--- src/rtl/reset_seq_pkg.sv ---
// Shared types and sizing helpers for the reset sequencer.
package reset_seq_pkg;

   typedef enum logic [1:0] {
      HOLD      = 2'd0,
      WAIT_LOCK = 2'd1,
      RELEASE   = 2'd2,
      RUN       = 2'd3
   } state_t;

   // Counter width large enough to hold the biggest terminal count.
   function automatic int cnt_width(input int hold_cycles, input int stage_gap, input int lock_filter);
      int biggest;
      biggest = hold_cycles;
      if (stage_gap > biggest) biggest = stage_gap;
      if (lock_filter > biggest) biggest = lock_filter;
      return $clog2(biggest + 1);
   endfunction

endpackage

--- src/rtl/sync_ff.sv ---
// Two-stage bit synchronizer with asynchronous active-low clear.
module sync_ff (
   input  logic clk,
   input  logic rst_n,
   input  logic d,
   output logic q
);

   logic meta;

   always_ff @(posedge clk or negedge rst_n) begin
      if (!rst_n) begin
         meta <= 1'b0;
         q    <= 1'b0;
      end else begin
         meta <= d;
         q    <= meta;
      end
   end

endmodule

--- src/rtl/reset_sequencer.sv ---
// Holds subsystems in reset, waits for a stable PLL lock, then releases
// the per-stage resets one at a time in index order.
module reset_sequencer
   import reset_seq_pkg::*;
#(
   parameter int NUM_STAGES  = 3,
   parameter int HOLD_CYCLES = 16,
   parameter int LOCK_FILTER = 4,
   parameter int STAGE_GAP   = 8
) (
   input  logic                  i_clk,
   input  logic                  i_rst_n,
   input  logic                  i_pll_locked,
   input  logic                  i_soft_rst,
   output logic [NUM_STAGES-1:0] o_rst,
   output logic                  o_done,
   output logic [1:0]            o_state
);

   localparam int CW = cnt_width(HOLD_CYCLES, STAGE_GAP, LOCK_FILTER);
   localparam int IW = (NUM_STAGES > 1) ? $clog2(NUM_STAGES) : 1;

   state_t                state;
   logic [CW-1:0]         cnt;
   logic [CW-1:0]         filt;
   logic [IW-1:0]         idx;
   logic [NUM_STAGES-1:0] rst_q;
   logic                  done_q;
   logic                  lock_s;
   logic                  restart;

   sync_ff u_lock_sync (
      .clk   (i_clk),
      .rst_n (i_rst_n),
      .d     (i_pll_locked),
      .q     (lock_s)
   );

   // Lock loss only restarts once stages have begun to come out of reset.
   assign restart = i_soft_rst || (!lock_s && (state == RELEASE || state == RUN));

   always_ff @(posedge i_clk or negedge i_rst_n) begin
      if (!i_rst_n) begin
         state  <= HOLD;
         cnt    <= '0;
         filt   <= '0;
         idx    <= '0;
         rst_q  <= '1;
         done_q <= 1'b0;
      end else if (restart) begin
         state  <= HOLD;
         cnt    <= '0;
         filt   <= '0;
         idx    <= '0;
         rst_q  <= '1;
         done_q <= 1'b0;
      end else begin
         case (state)
            HOLD: begin
               if (cnt == CW'(HOLD_CYCLES - 1)) begin
                  state <= WAIT_LOCK;
                  cnt   <= '0;
               end else begin
                  cnt <= cnt + 1'b1;
               end
            end

            WAIT_LOCK: begin
               if (!lock_s) begin
                  filt <= '0;
               end else if (filt == CW'(LOCK_FILTER - 1)) begin
                  filt     <= '0;
                  cnt      <= '0;
                  rst_q[0] <= 1'b0;
                  if (NUM_STAGES == 1) begin
                     state  <= RUN;
                     done_q <= 1'b1;
                  end else begin
                     state <= RELEASE;
                     idx   <= IW'(1);
                  end
               end else begin
                  filt <= filt + 1'b1;
               end
            end

            RELEASE: begin
               if (cnt == CW'(STAGE_GAP - 1)) begin
                  cnt        <= '0;
                  rst_q[idx] <= 1'b0;
                  if (idx == IW'(NUM_STAGES - 1)) begin
                     state  <= RUN;
                     done_q <= 1'b1;
                  end else begin
                     idx <= idx + 1'b1;
                  end
               end else begin
                  cnt <= cnt + 1'b1;
               end
            end

            RUN: begin
            end
         endcase
      end
   end

   assign o_rst   = rst_q;
   assign o_done  = done_q;
   assign o_state = state;

endmodule

--- config.mk ---
export PLATFORM = asap7
export DESIGN_NAME = reset_sequencer
export DESIGN_NICKNAME = d
export VERILOG_FILES = /design/src/rtl/reset_seq_pkg.sv /design/src/rtl/sync_ff.sv /design/src/rtl/reset_sequencer.sv
export SDC_FILE = /design/constraint.sdc
export NUM_CORES = 1
export LEC_CHECK = 0
export BUFFER_PORTS_ARGS = -buffer_cell BUFx2_ASAP7_75t_R
export CORE_MARGIN = 2.5
export CORE_UTILIZATION = 55
export CORNER = BC
export CTS_CLUSTER_DIAMETER = 40
export DETAILED_ROUTE_END_ITERATION = 8
export GPL_ROUTABILITY_DRIVEN = 0
export PLACE_DENSITY = 0.76
export RECOVER_POWER = 100
export SLEW_MARGIN = 20
export SYNTH_ARGS = -nofsm -noshare
export SYNTH_HDL_FRONTEND = slang
export SYNTH_SLANG_ARGS = --single-unit
--- constraint.sdc ---
# times in ps, capacitances in fF
create_clock -name i_clk -period 400 [get_ports i_clk]
set_clock_uncertainty 15 [all_clocks]
set_input_delay 40 -clock i_clk [delete_from_list [all_inputs] [get_ports i_clk]]
set_output_delay 40 -clock i_clk [all_outputs]
set_load 2 [all_outputs]
* Word-level counts from Yosys, hierarchy flattened
Cells that the tools add are included.
** Storage, ports and cells
- Logic and storage cells :: 82
- Output and inout bits :: 6
- Bits in registers :: 20
- Input port bits :: 4
** Operators by class
- $add $sub $neg :: 3
- Reduce and logical (&&, ||, !) cells :: 18
- Equality and inequality tests :: 13
- Order comparisons :: 2
- Mux-type cells :: 35
- Bitwise gates (word level) :: 2
** Operators with widths (count)
- 5-bit two-way mux :: 9
- 2-bit two-way mux :: 12
- 5-bit one-hot mux with 3 select lines :: 1
- 5-bit by 1-bit adder with 5-bit output, second input constant :: 2
- 3-bit by 2-bit inequality test with 1-bit output, second input constant :: 3
- 3-bit inequality test, second input constant :: 3
- 2-bit nonzero test :: 4
- 1-bit two-way mux :: 7
- 2-bit == test, second input constant :: 3
- 3-bit two-way mux :: 2
- 2-bit one-hot mux with 3 select lines :: 1
- 3-bit AND reduction :: 2
- 6-bit AND reduction :: 1
- 5-bit by 2-bit == test with 1-bit output, second input constant :: 1
- 5-bit by 3-bit == test with 1-bit output, second input constant :: 1
- 5-bit by 4-bit == test with 1-bit output, second input constant :: 1
- 5-bit AND reduction :: 1
- 2-bit one-hot mux with 2 select lines :: 1
- 4-bit AND reduction :: 1
- 4-bit nonzero test :: 1
- 3-bit AND :: 1
- 2-bit by 3-bit < comparator with 1-bit output, second input constant :: 1
- 3-bit inverter :: 1
- 3-bit nonzero test :: 1
- other kinds (10) :: 12

* Logic depth before layout (Yosys ltp)
Gate-level depths: netlist of the first run.
- Depth after elaboration :: 9
- Depth in mapped cells :: 7
- Mapped depth without buffers :: 5

* Modules after synthesis
Synthesis of the first run repeated with hierarchy kept, for this count alone.
** Unflattened totals
- Cell total of the unflattened synthesis :: 128
- Area total of the unflattened synthesis :: 18.283 um^2
** Modules (own cells, without submodules)
- reset_sequencer :: area each 17.336 um^2, cells an instance 123, instances 1, seq. area each 6.823 um^2
- sync_ff :: area each 0.948 um^2, cells an instance 5, instances 1, seq. area each 0.758 um^2

* Least setup slack after synthesis of the first run
No wires, ideal clock.
- Kind :: reg2reg
- Start point :: reg filt[3]
- End point :: reg cnt[3]
- Clock period less this slack :: 195.7 ps
- Library setup time :: 14.7 ps
- Path buffers :: 1
- Data arrival time :: 166.0 ps
- Required time :: 370.3 ps
- Setup slack :: 204.3 ps
- Stages on the path, launching flop included :: 7
- Cell sequence :: DFFASRHQNx1 NAND2x1 OR5x1 OA211x2 BUFx6f OAI21x1 OA21x2
** Between the ends
- Longest elaborated chain between the ends :: 3
** RTL lines
- from (decl) :: line reset_sequencer.sv:25 : logic [CW-1:0] filt;
- from (signal assigned) :: line reset_sequencer.sv:83 : filt <= filt + 1'b1;
- 5-bit by 2-bit == test with 1-bit output :: line reset_sequencer.sv:71 : end else if (filt == CW'(LOCK_FILTER - 1)) begin
- 3-bit inequality test (no line)
- 3-bit AND reduction (no line)
- to (signal assigned) :: line reset_sequencer.sv:64 : cnt <= cnt + 1'b1;
- to (signal assigned) :: line reset_sequencer.sv:98 : cnt <= cnt + 1'b1;
- to (decl) :: line reset_sequencer.sv:24 : logic [CW-1:0] cnt;
Every way passes these cells.
A chain may end at the register's enable or synchronous reset.

* Final worst setup path of the first run
- Start point :: reg state[1], in the netlist o_state[1]
- End point :: reg idx[1]
** Between the ends
- Longest elaborated chain between the ends :: 6
- Elaborated cells between the ends (all ways) :: 14
- Those cells by class :: 7 x eq/ne; 2 x mux; 5 x reduce/logical
** RTL lines
- from (decl) :: line reset_sequencer.sv:23 : state_t state;
- from (signal assigned) :: line reset_sequencer.sv:44 : state <= HOLD;
- from (signal assigned) :: line reset_sequencer.sv:51 : state <= HOLD;
- from (signal assigned) :: line reset_sequencer.sv:61 : state <= WAIT_LOCK;
- 2-bit == test (on tied branches) :: line reset_sequencer.sv:40, reset_sequencer.sv:58
- 1-bit logical OR :: line reset_sequencer.sv:40 : assign restart = i_soft_rst || (!lock_s && (state == RELEASE || state == RUN));
- 1-bit logical AND :: line reset_sequencer.sv:40
- 1-bit logical OR :: line reset_sequencer.sv:40
- 3-bit inequality test (no line), or another cell as far along
- 5-bit AND reduction (no line)
- to (signal assigned) :: line reset_sequencer.sv:95 : idx <= idx + 1'b1;
- to (decl) :: line reset_sequencer.sv:26 : logic [IW-1:0] idx;
Several ways; a longest one is shown, not always the timed one.

==> results.json, run 1 <==
{
  "crit_slowest_cell": "DFFASRHQNx1",
  "synth-compound-area-share": 0.2304,
  "synthCells": 128,
  "drt-m2-wl_um": 109,
  "ctsRootBufferMaster": "BUFx2",
  "fmax_mhz": 4258,
  "clockBufferDepth": 2,
  "path_buf_inv": 1,
  "switchingPower_w": 0.00005000,
  "setup_viol": 0,
  "die_h_um": 10.57,
  "ys_types": 29,
  "synth_common_cells": "DFFASRHQNx1 (20), INVx1 (20), AO21x1 (15)",
  "drtIter0Drc": 36,
  "startpoint_type": "register",
  "clkLatencyLatePin_ps": 34,
  "crit_required_ps": 415,
  "cts_tree": "done",
  "vias_per_cell": 6.337,
  "switching_share": 0.3777,
  "start_util": 0.6048,
  "port_buffers": 9,
  "ys_ff_latch": 20,
  "rows": 19,
  "worstPathCellList": "INVx1 > AO21x1 > NOR2x1 > OA211x2 > OR3x1",
  "track_usage": 0.03293,
  "cts_setup_buffers": 0,
  "slew_viol_final": 0,
  "hold_path.class": "in -> async",
  "vias": 1242,
  "critPathMaxStageDelay_ps": 72,
  "total_leakage_power_nw": 9.568,
  "ys.warnings.count": 1,
  "synth_top_area_frac": 0.4437,
  "n_fill_cell": 168,
  "power_density_nw_per_um2": 6721,
  "drc": 0,
  "cts_buffers": 3,
  "end_kind": "register",
  "wl_m3_um": 148,
  "synth_area_um2": 17.09,
  "ios": 10,
  "numClockSinks": 20,
  "max_cap_violations": 0,
  "grt_pass1_wl_um": 489,
  "antenna_left": 0,
  "crit_fanout": 12,
  "final_nets": 164,
  "clkPwrFrac": 0.238,
  "fin_tns_setup_ps": 0,
  "post-route-period-util": 0.5871,
  "period_minus_slack_ps": 234.9,
  "dieWidth_um": 10.57,
  "grt_max_degree": 21,
  "dr.pass1.iters": 2,
  "critical_path_class": "reg -> reg",
  "fp.dieArea_um2": 111.8,
  "hold_viol": 0,
  "worst_pin_slew_ps": 69.74,
  "holdWs_ps": 7.777,
  "drive_above_1_share": 0.2342,
  "synthFlopType": "DFFASRHQNx1",
  "yosys-top-cells-area": "DFFASRHQNx1 (44%), AO21x1 (7.7%), INVx1 (5.1%), OA21x2 (4.2%), AND3x1 (4.1%)",
  "run_status": "finished clean",
  "cp_top_family": "flip-flops",
  "diodes": 0,
  "slew-limit-headroom": 0.7821,
  "highest_layer": "M5",
  "cp.arrival_ps": 250,
  "synth_comb_area_leader": "compound AO/OA/AOI/OAI gates",
  "synth_xor_xnor_area_share": 0.009386,
  "dp_hpwl_um": 236.6,
  "synth_simple_gate_area_share": 0.2287,
  "clk_pin_slew_ps": 23,
  "wl_um": 299,
  "comb_power_share": 0.267,
  "synth_area_per_cell_um2": 0.1335,
  "grt_overflow": 0,
  "m4_length_um": 33,
  "yosysSeqAreaShare": 0.4437,
  "async_reset_ff_frac": 1.000,
  "pwr-share-seq": 0.496,
  "synthAdderAreaFrac": 0,
  "grt_pass1_vias": 1074,
  "max-vdd-ir-drop_mv": 3.481,
  "p_int_w": 0.00008237,
  "htreeDepth": 1,
  "cts-hold-fix-buffers": 4,
  "syn2layout_area_growth_pct": 15.27,
  "rsz0062_at_grt": "no",
  "yosysTopAreaCell": "DFFASRHQNx1",
  "cts_resized": 0,
  "coreArea_um2": 28.26,
  "wl_per_cell_um": 1.526,
  "rrSetupSlack_ps": 165
}
==> final timing paths <==
path,startpoint,to,cells past startpoint
setup / recovery,o_state[1],idx[1],5
hold / removal,i_rst_n,filt[0],2
setup reg to reg,o_state[1],idx[1],5
hold reg to reg,u_lock_sync.meta,u_lock_sync.q,1
max in group asynchronous,i_rst_n,o_rst[1],2
min in group i_clk,i_soft_rst,o_state[1],3
==> area by class of cell <==
type | instances | area [um^2] | share of cell area
Tap cell | 38 | 1.108 | 0.05625
Clock buffer | 3 | 0.2187 | 0.01110
Sequential cell | 20 | 7.582 | 0.3849
Multi-Input combinational cell | 80 | 8.004 | 0.4064
Tie cell | 20 | 0.8748 | 0.04441
Inverter | 22 | 0.9623 | 0.04885
Timing Repair Buffer | 13 | 0.9477 | 0.04811
==> flip-flops by register name, summed over array words and instances (netlist names) <==
signal,cells
cnt,5
filt,5
o_rst,3
idx,2
o_state,2
o_done,1
u_lock_sync.meta,1
u_lock_sync.q,1
==> power by group through the flow <==
stage	clock network [W]	registers, W	logic (W)
4_1_cts	0.0000319	0.0000657	0.0000353
3_5_place_dp	0	0.0000673	0.0000344
6_report	0.0000314	0.0000656	0.0000353
2_1_floorplan	0	0.0000632	0.0000342
3_3_place_gp	0	0.0000670	0.0000342
5_1_grt	0.0000340	0.0000661	0.0000371
==> layer usage <==
| metal | GRT usage | vias up |
|---|---|---|
| M7 | 0 | - |
| M6 | 0 | 0 |
| M5 | 0.01131 | 0 |
| M4 | 0.01192 | 8 |
| M3 | 0.06259 | 73 |
| M2 | 0.07425 | 679 |
| M1 | - | 482 |
==> through the flow <==
step	cell area (um^2)	util	setup slack (ps)	total power, W	instances
detailed placement	19.22	0.6801	181.9	0.0001017	189
global route	19.70	0.6971	159.4	0.0001372	196
global placement	19.22	0.6801	184.8	0.0001012	189
finish	19.70	0.6971	165.1	0.0001324	196
floorplan	17.92	-	204.3	0.00009740	147
CTS	19.73	0.6981	178.0	0.0001330	196
==> cell families (layout without fill, tap and decap cells) <==
kind of cell | Yosys count | count (layout)
buf+inv | 27 | 38
simple gates | 41 | 41
xor+xnor | 1 | 1
other cells | 1 | 20
flops | 20 | 20
compound gates | 38 | 38
==> cell usage in the layout (no fill, tap or decap), types with 3 or more instances in the layout <==
cell         instances
OA211x2              4
TIEHIx1             20
AND3x1               8
BUFx2               16
OA21x2               7
OAI21x1              4
AND4x1               4
DFFASRHQNx1         20
INVx1               22
AO21x1              15
AND2x2               3
AND5x1               3
NOR2x1               4
AO21x2               3
NAND2x1              6
OR3x1                6
==> worst register-to-register path, delay by kind of cell, from the launching register on <==
family                 cells  stage delay, ps
AND/OR/NAND/NOR            2              47
buffers and inverters      1              35
AO/OA/AOI/OAI              2              62
flip-flops                 1              72
No activity file was read; power rests on OpenSTA's default activity.
==> run 2, diff against run 1 <==
--- a/config.mk
+++ b/config.mk
@@ -7,7 +7,7 @@
 export LEC_CHECK = 0
 export BUFFER_PORTS_ARGS = -buffer_cell BUFx2_ASAP7_75t_R
 export CORE_MARGIN = 2.5
-export CORE_UTILIZATION = 55
+export CORE_UTILIZATION = 53
 export CORNER = BC
 export CTS_CLUSTER_DIAMETER = 40
 export DETAILED_ROUTE_END_ITERATION = 8
==> constraint.sdc (replaced) <==
# times in ps, capacitances in fF
create_clock -name i_clk -period 200 [get_ports i_clk]
set_clock_uncertainty 15 [all_clocks]
set_input_delay 20 -clock i_clk [delete_from_list [all_inputs] [get_ports i_clk]]
set_output_delay 20 -clock i_clk [all_outputs]
set_load 2 [all_outputs]
==> results.json, run 2 (synthesized netlist as in run 1, its figures left out) <==
{
  "clkLatencyLatePin_ps": 34,
  "start_util": 0.5635,
  "dr.pass1.iters": 2,
  "drc": 0,
  "fp.dieArea_um2": 114.0,
  "n_fill_cell": 152,
  "grt_overflow": 0,
  "numClockSinks": 20,
  "fin_tns_setup_ps": 0,
  "hold_viol": 0,
  "clk_pin_slew_ps": 25,
  "rrSetupSlack_ps": 4,
  "cp.arrival_ps": 203,
  "diodes": 0,
  "setup_viol": 0,
  "worst_pin_slew_ps": 71.92,
  "track_usage": 0.03394,
  "rsz0062_at_grt": "no",
  "dp_hpwl_um": 240.8,
  "dpl-instance-area_um2": 20.06,
  "cts_tree": "done",
  "holdWs_ps": 2.895,
  "startpoint_type": "register",
  "vias_per_cell": 6.047,
  "end_kind": "register",
  "antenna_left": 0,
  "worstHoldEndpoint": "u_lock_sync.meta",
  "max_cap_violations": 0,
  "drtIter0Drc": 17,
  "reg2reg_depth": 6,
  "rr_endpoint": "cnt[2]",
  "slew_viol_final": 0,
  "max-vdd-ir-drop_mv": 8.432,
  "port_buffers": 9,
  "hold_path.class": "in -> reg",
  "htreeDepth": 1,
  "crit_required_ps": 207,
  "period_minus_slack_ps": 195.7,
  "wl_per_cell_um": 1.493,
  "die_h_um": 10.68,
  "cp_common_cell": "BUFx3",
  "cts_resized": 0,
  "syn2layout_area_growth_pct": 23.46,
  "grt_max_degree": 21,
  "rows": 20,
  "final_nets": 178,
  "total_leakage_power_nw": 11.04,
  "dieWidth_um": 10.68,
  "place_ws_ps": 6.685,
  "crit_fanout": 11,
  "path_buf_inv": 2,
  "vias": 1288,
  "slew-limit-headroom": 0.7752,
  "cts_buffers": 3,
  "coreArea_um2": 30.33,
  "critical_path_class": "reg -> reg",
  "design_area_um2": 21.10,
  "min_path_cells": 4,
  "run_status": "finished clean",
  "min_from": "i_pll_locked",
  "power_density_nw_per_um2": 14420,
  "final_core_util": 0.6957,
  "r2r-start": "o_state[1]",
  "post-route-period-util": 0.9786,
  "mostFrequentLayoutCells": "INVx1 (21), BUFx2 (21), DFFASRHQNx1 (20), TIEHIx1 (20), AO21x1 (15)",
  "cp_top_family": "flip-flops",
  "grt_pass1_vias": 1145,
  "clockBufferDepth": 2,
  "grt_pass1_wl_um": 523,
  "ctsRootBufferMaster": "BUFx2",
  "setup_ws_ps": 4.281,
  "critPathMaxStageDelay_ps": 49,
  "worstPathCellList": "BUFx3 > AND2x2 > NOR2x1 > BUFx3 > AO21x1 > AO21x2",
  "crit_slowest_cell": "DFFASRHQNx1",
  "ios": 10,
  "wl_um": 318,
  "drive_above_1_share": 0.3064,
  "fmax_mhz": 5109
}
==> run 2: worst reg2reg max path: cells and delay by family, from the launching register on <==
family                 cells  stage delay [ps]
DFF                        1               49
and+or+nand+nor            2               47
buffers and inverters      2               45
AOI/OAI and AO/OA          2               29
==> run 2: report_power, final <==
| group | total (W) | internal, W | switching, W |
|---|---|---|---|
| clock network | 0.0000892 | 0.0000429 | 0.0000463 |
| registers | 0.000124 | 0.000113 | 0.0000113 |
| logic | 0.0000908 | 0.0000410 | 0.0000497 |
| total | 0.000304 | 0.000197 | 0.000107 |
==> run 2: repair_timing <==
item,4_1_cts,5_1_grt
setup buffers,0,1
hold buffers,8,0
hold endpoints to repair,24,0
setup endpoints to repair,0,1
==> run 2: final cells by class <==
| type | count | area, um^2 | share of cell area |
|---|---|---|---|
| repair buffers | 27 | 2.100 | 0.09952 |
| flip-flops and latches | 20 | 7.582 | 0.3594 |
| well taps | 40 | 1.166 | 0.05529 |
| inverters | 22 | 0.9769 | 0.04630 |
| clock buffers | 4 | 0.3937 | 0.01866 |
| tie cells | 20 | 0.8748 | 0.04147 |
| multi-input cells | 80 | 8.004 | 0.3794 |
==> run 2: through the flow <==
stage	power (W)	cells
2_1_floorplan	0.0001948	147
3_3_place_gp	0.0002113	200
3_5_place_dp	0.0002126	200
4_1_cts	0.0003035	212
5_1_grt	0.0003129	213
6_report	0.0003042	213
==> run 2: worst max path at each step <==
| stage | startpoint | slack, ps | cells after the start | endpoint |
|---|---|---|---|---|
| global route | o_state[1] | 1 | 6 | cnt[2] |
| CTS | filt[4] | 2 | 5 | cnt[3] |
| floorplan | filt[3] | 4 | 6 | cnt[3] |
| detailed placement | filt[4] | 7 | 5 | cnt[3] |
| global placement | filt[4] | 8 | 5 | cnt[3] |
| finish | o_state[1] | 4 | 6 | cnt[2] |
==> run 2: metal layers <==
layer | share of wire | vias to the layer above | routed length [um] | track usage
M7 | 0 | - | 0 | 0
M6 | 0 | 0 | 0 | 0
M5 | 0.0063 | 0 | 2 | 0.005413
M4 | 0.085 | 6 | 27 | 0.01285
M3 | 0.52 | 65 | 165 | 0.06930
M2 | 0.38 | 706 | 122 | 0.07630
M1 | - | 511 | - | -
==> run 3, diff against run 2 <==
--- a/config.mk
+++ b/config.mk
@@ -7,7 +7,7 @@
 export LEC_CHECK = 0
 export BUFFER_PORTS_ARGS = -buffer_cell BUFx2_ASAP7_75t_R
 export CORE_MARGIN = 2.5
-export CORE_UTILIZATION = 53
+export CORE_UTILIZATION = 55
 export CORNER = BC
 export CTS_CLUSTER_DIAMETER = 40
 export DETAILED_ROUTE_END_ITERATION = 8
==> constraint.sdc (replaced) <==
# times in ps, capacitances in fF
create_clock -name i_clk -period 220 [get_ports i_clk]
set_clock_uncertainty 15 [all_clocks]
set_input_delay 22 -clock i_clk [delete_from_list [all_inputs] [get_ports i_clk]]
set_output_delay 22 -clock i_clk [all_outputs]
set_load 2 [all_outputs]
==> results.json, run 3 (synthesized netlist as in run 1, its figures left out) <==
{
  "numClockSinks": 20,
  "layout_commonest_cell": "INVx1",
  "n_fill_cell": 147,
  "startpoint_type": "register",
  "min_path_cells": 4,
  "track_usage": 0.03399,
  "rows": 19,
  "drt-m2-wl_um": 118,
  "wl_um": 301,
  "final_nets": 171,
  "grt_pass1_wl_um": 510,
  "ctsRootBufferMaster": "BUFx2",
  "holdWs_ps": 4.800,
  "max-vdd-ir-drop_mv": 5.895,
  "worstHoldEndpoint": "o_state[1]",
  "post-route-period-util": 0.9222,
  "clockBufferDepth": 2,
  "multi_input_area_um2": 8.004,
  "syn2layout_area_growth_pct": 19.54,
  "run_status": "finished clean",
  "cp.arrival_ps": 210,
  "dieWidth_um": 10.57,
  "ios": 10,
  "dr.pass1.iters": 2,
  "setup_viol": 0,
  "grt_pass1_vias": 1136,
  "min_from": "i_soft_rst",
  "r2r-start": "filt[3]",
  "worstPathCellList": "NAND2x1 > OR5x1 > OA211x2 > OAI21x1 > OA21x2",
  "slew_viol_final": 0,
  "slew-limit-headroom": 0.7959,
  "die_h_um": 10.57,
  "dp_hpwl_um": 228.1,
  "grt_overflow": 0,
  "mostFrequentLayoutCells": "INVx1 (22), BUFx2 (20), DFFASRHQNx1 (20), TIEHIx1 (20), AO21x1 (15)",
  "diodes": 0,
  "period_minus_slack_ps": 202.9,
  "end_kind": "register",
  "port_buffers": 9,
  "rr_endpoint": "cnt[3]",
  "crit_slowest_cell": "DFFASRHQNx1",
  "m4_length_um": 29,
  "start_util": 0.6048,
  "vias_per_cell": 6.196,
  "total_leakage_power_nw": 10.19,
  "setup_ws_ps": 17.11,
  "cts_setup_buffers": 0,
  "power_density_nw_per_um2": 13130,
  "drc": 0,
  "coreArea_um2": 28.26,
  "final_core_util": 0.7229,
  "final_cells": 204,
  "reg2reg_depth": 5,
  "crit_fanout": 7,
  "cts_tree": "done",
  "regArea_um2": 7.582,
  "fin_tns_setup_ps": 0,
  "htreeDepth": 1,
  "drive_above_1_share": 0.2711,
  "wl_per_cell_um": 1.475,
  "grt_max_degree": 21,
  "dp_cells": 192,
  "rsz0062_at_grt": "no",
  "fp.dieArea_um2": 111.8,
  "worst_pin_slew_ps": 65.32,
  "fmax_mhz": 4929,
  "critPathMaxStageDelay_ps": 54,
  "drtIter0Drc": 20,
  "max_cap_violations": 0,
  "rrSetupSlack_ps": 17,
  "cts_buffers": 3,
  "critical_path_class": "reg -> reg",
  "hold_path.class": "in -> reg",
  "place_ws_ps": 21.53,
  "antenna_left": 0,
  "wl_m3_um": 146,
  "vias": 1264,
  "crit_required_ps": 227,
  "clkLatencyLatePin_ps": 34,
  "clk_pin_slew_ps": 25,
  "hold_viol": 0
}
## run 3: cell type report
cell class / instances / share of cell area
tie cells: 20 / 0.04283
inverters: 22 / 0.04711
flip-flops and latches: 20 / 0.3712
clock buffers: 4 / 0.01927
multi-input cells: 80 / 0.3919
well taps: 38 / 0.05425
repair buffers: 20 / 0.07352
## run 3: worst max path at each step
stage / startpoint / endpoint
2_1_floorplan: filt[3] / cnt[3]
3_3_place_gp: cnt[0] / idx[1]
3_5_place_dp: filt[3] / cnt[3]
4_1_cts: filt[3] / cnt[3]
5_1_grt: filt[3] / cnt[3]
6_report: filt[3] / cnt[3]
## run 3: timing repair
item,CTS,global route
hold buffers,7,1
endpoints found under the hold margin,23,1
resized for setup,0,0
endpoints found under the setup margin,0,0
## run 3: layer usage
layer  track usage  share of wire  vias to the layer above
M1               -              -                      497
M2         0.07678           0.39                      690
M3         0.06585           0.49                       70
M4         0.01300          0.096                        7
M5        0.009124          0.020                        0
M6               0              0                        0
M7               0              0                        -
## run 3: where the power goes
group / switching, W / internal (W) / total (W) / leakage, nW
logic: 0.0000409 / 0.0000317 / 0.0000725 / 7.75
registers: 0.0000127 / 0.000103 / 0.000115 / 2.16
clock network: 0.0000413 / 0.0000390 / 0.0000803 / 0.283
## run 3: worst max-delay path, delay by kind of cell, from the launching register on
family           cells  cell delay [ps]
AO/OA/AOI/OAI        3               65
flip-flops           1               54
AND/OR/NAND/NOR      2               55
## run 3: stage by stage
step | power [W] | instance area (um^2)
floorplan | 0.0001771 | 17.92
finish | 0.0002682 | 20.43
global route | 0.0002773 | 20.43
CTS | 0.0002688 | 20.38
detailed placement | 0.0001875 | 19.48
global placement | 0.0001868 | 19.48
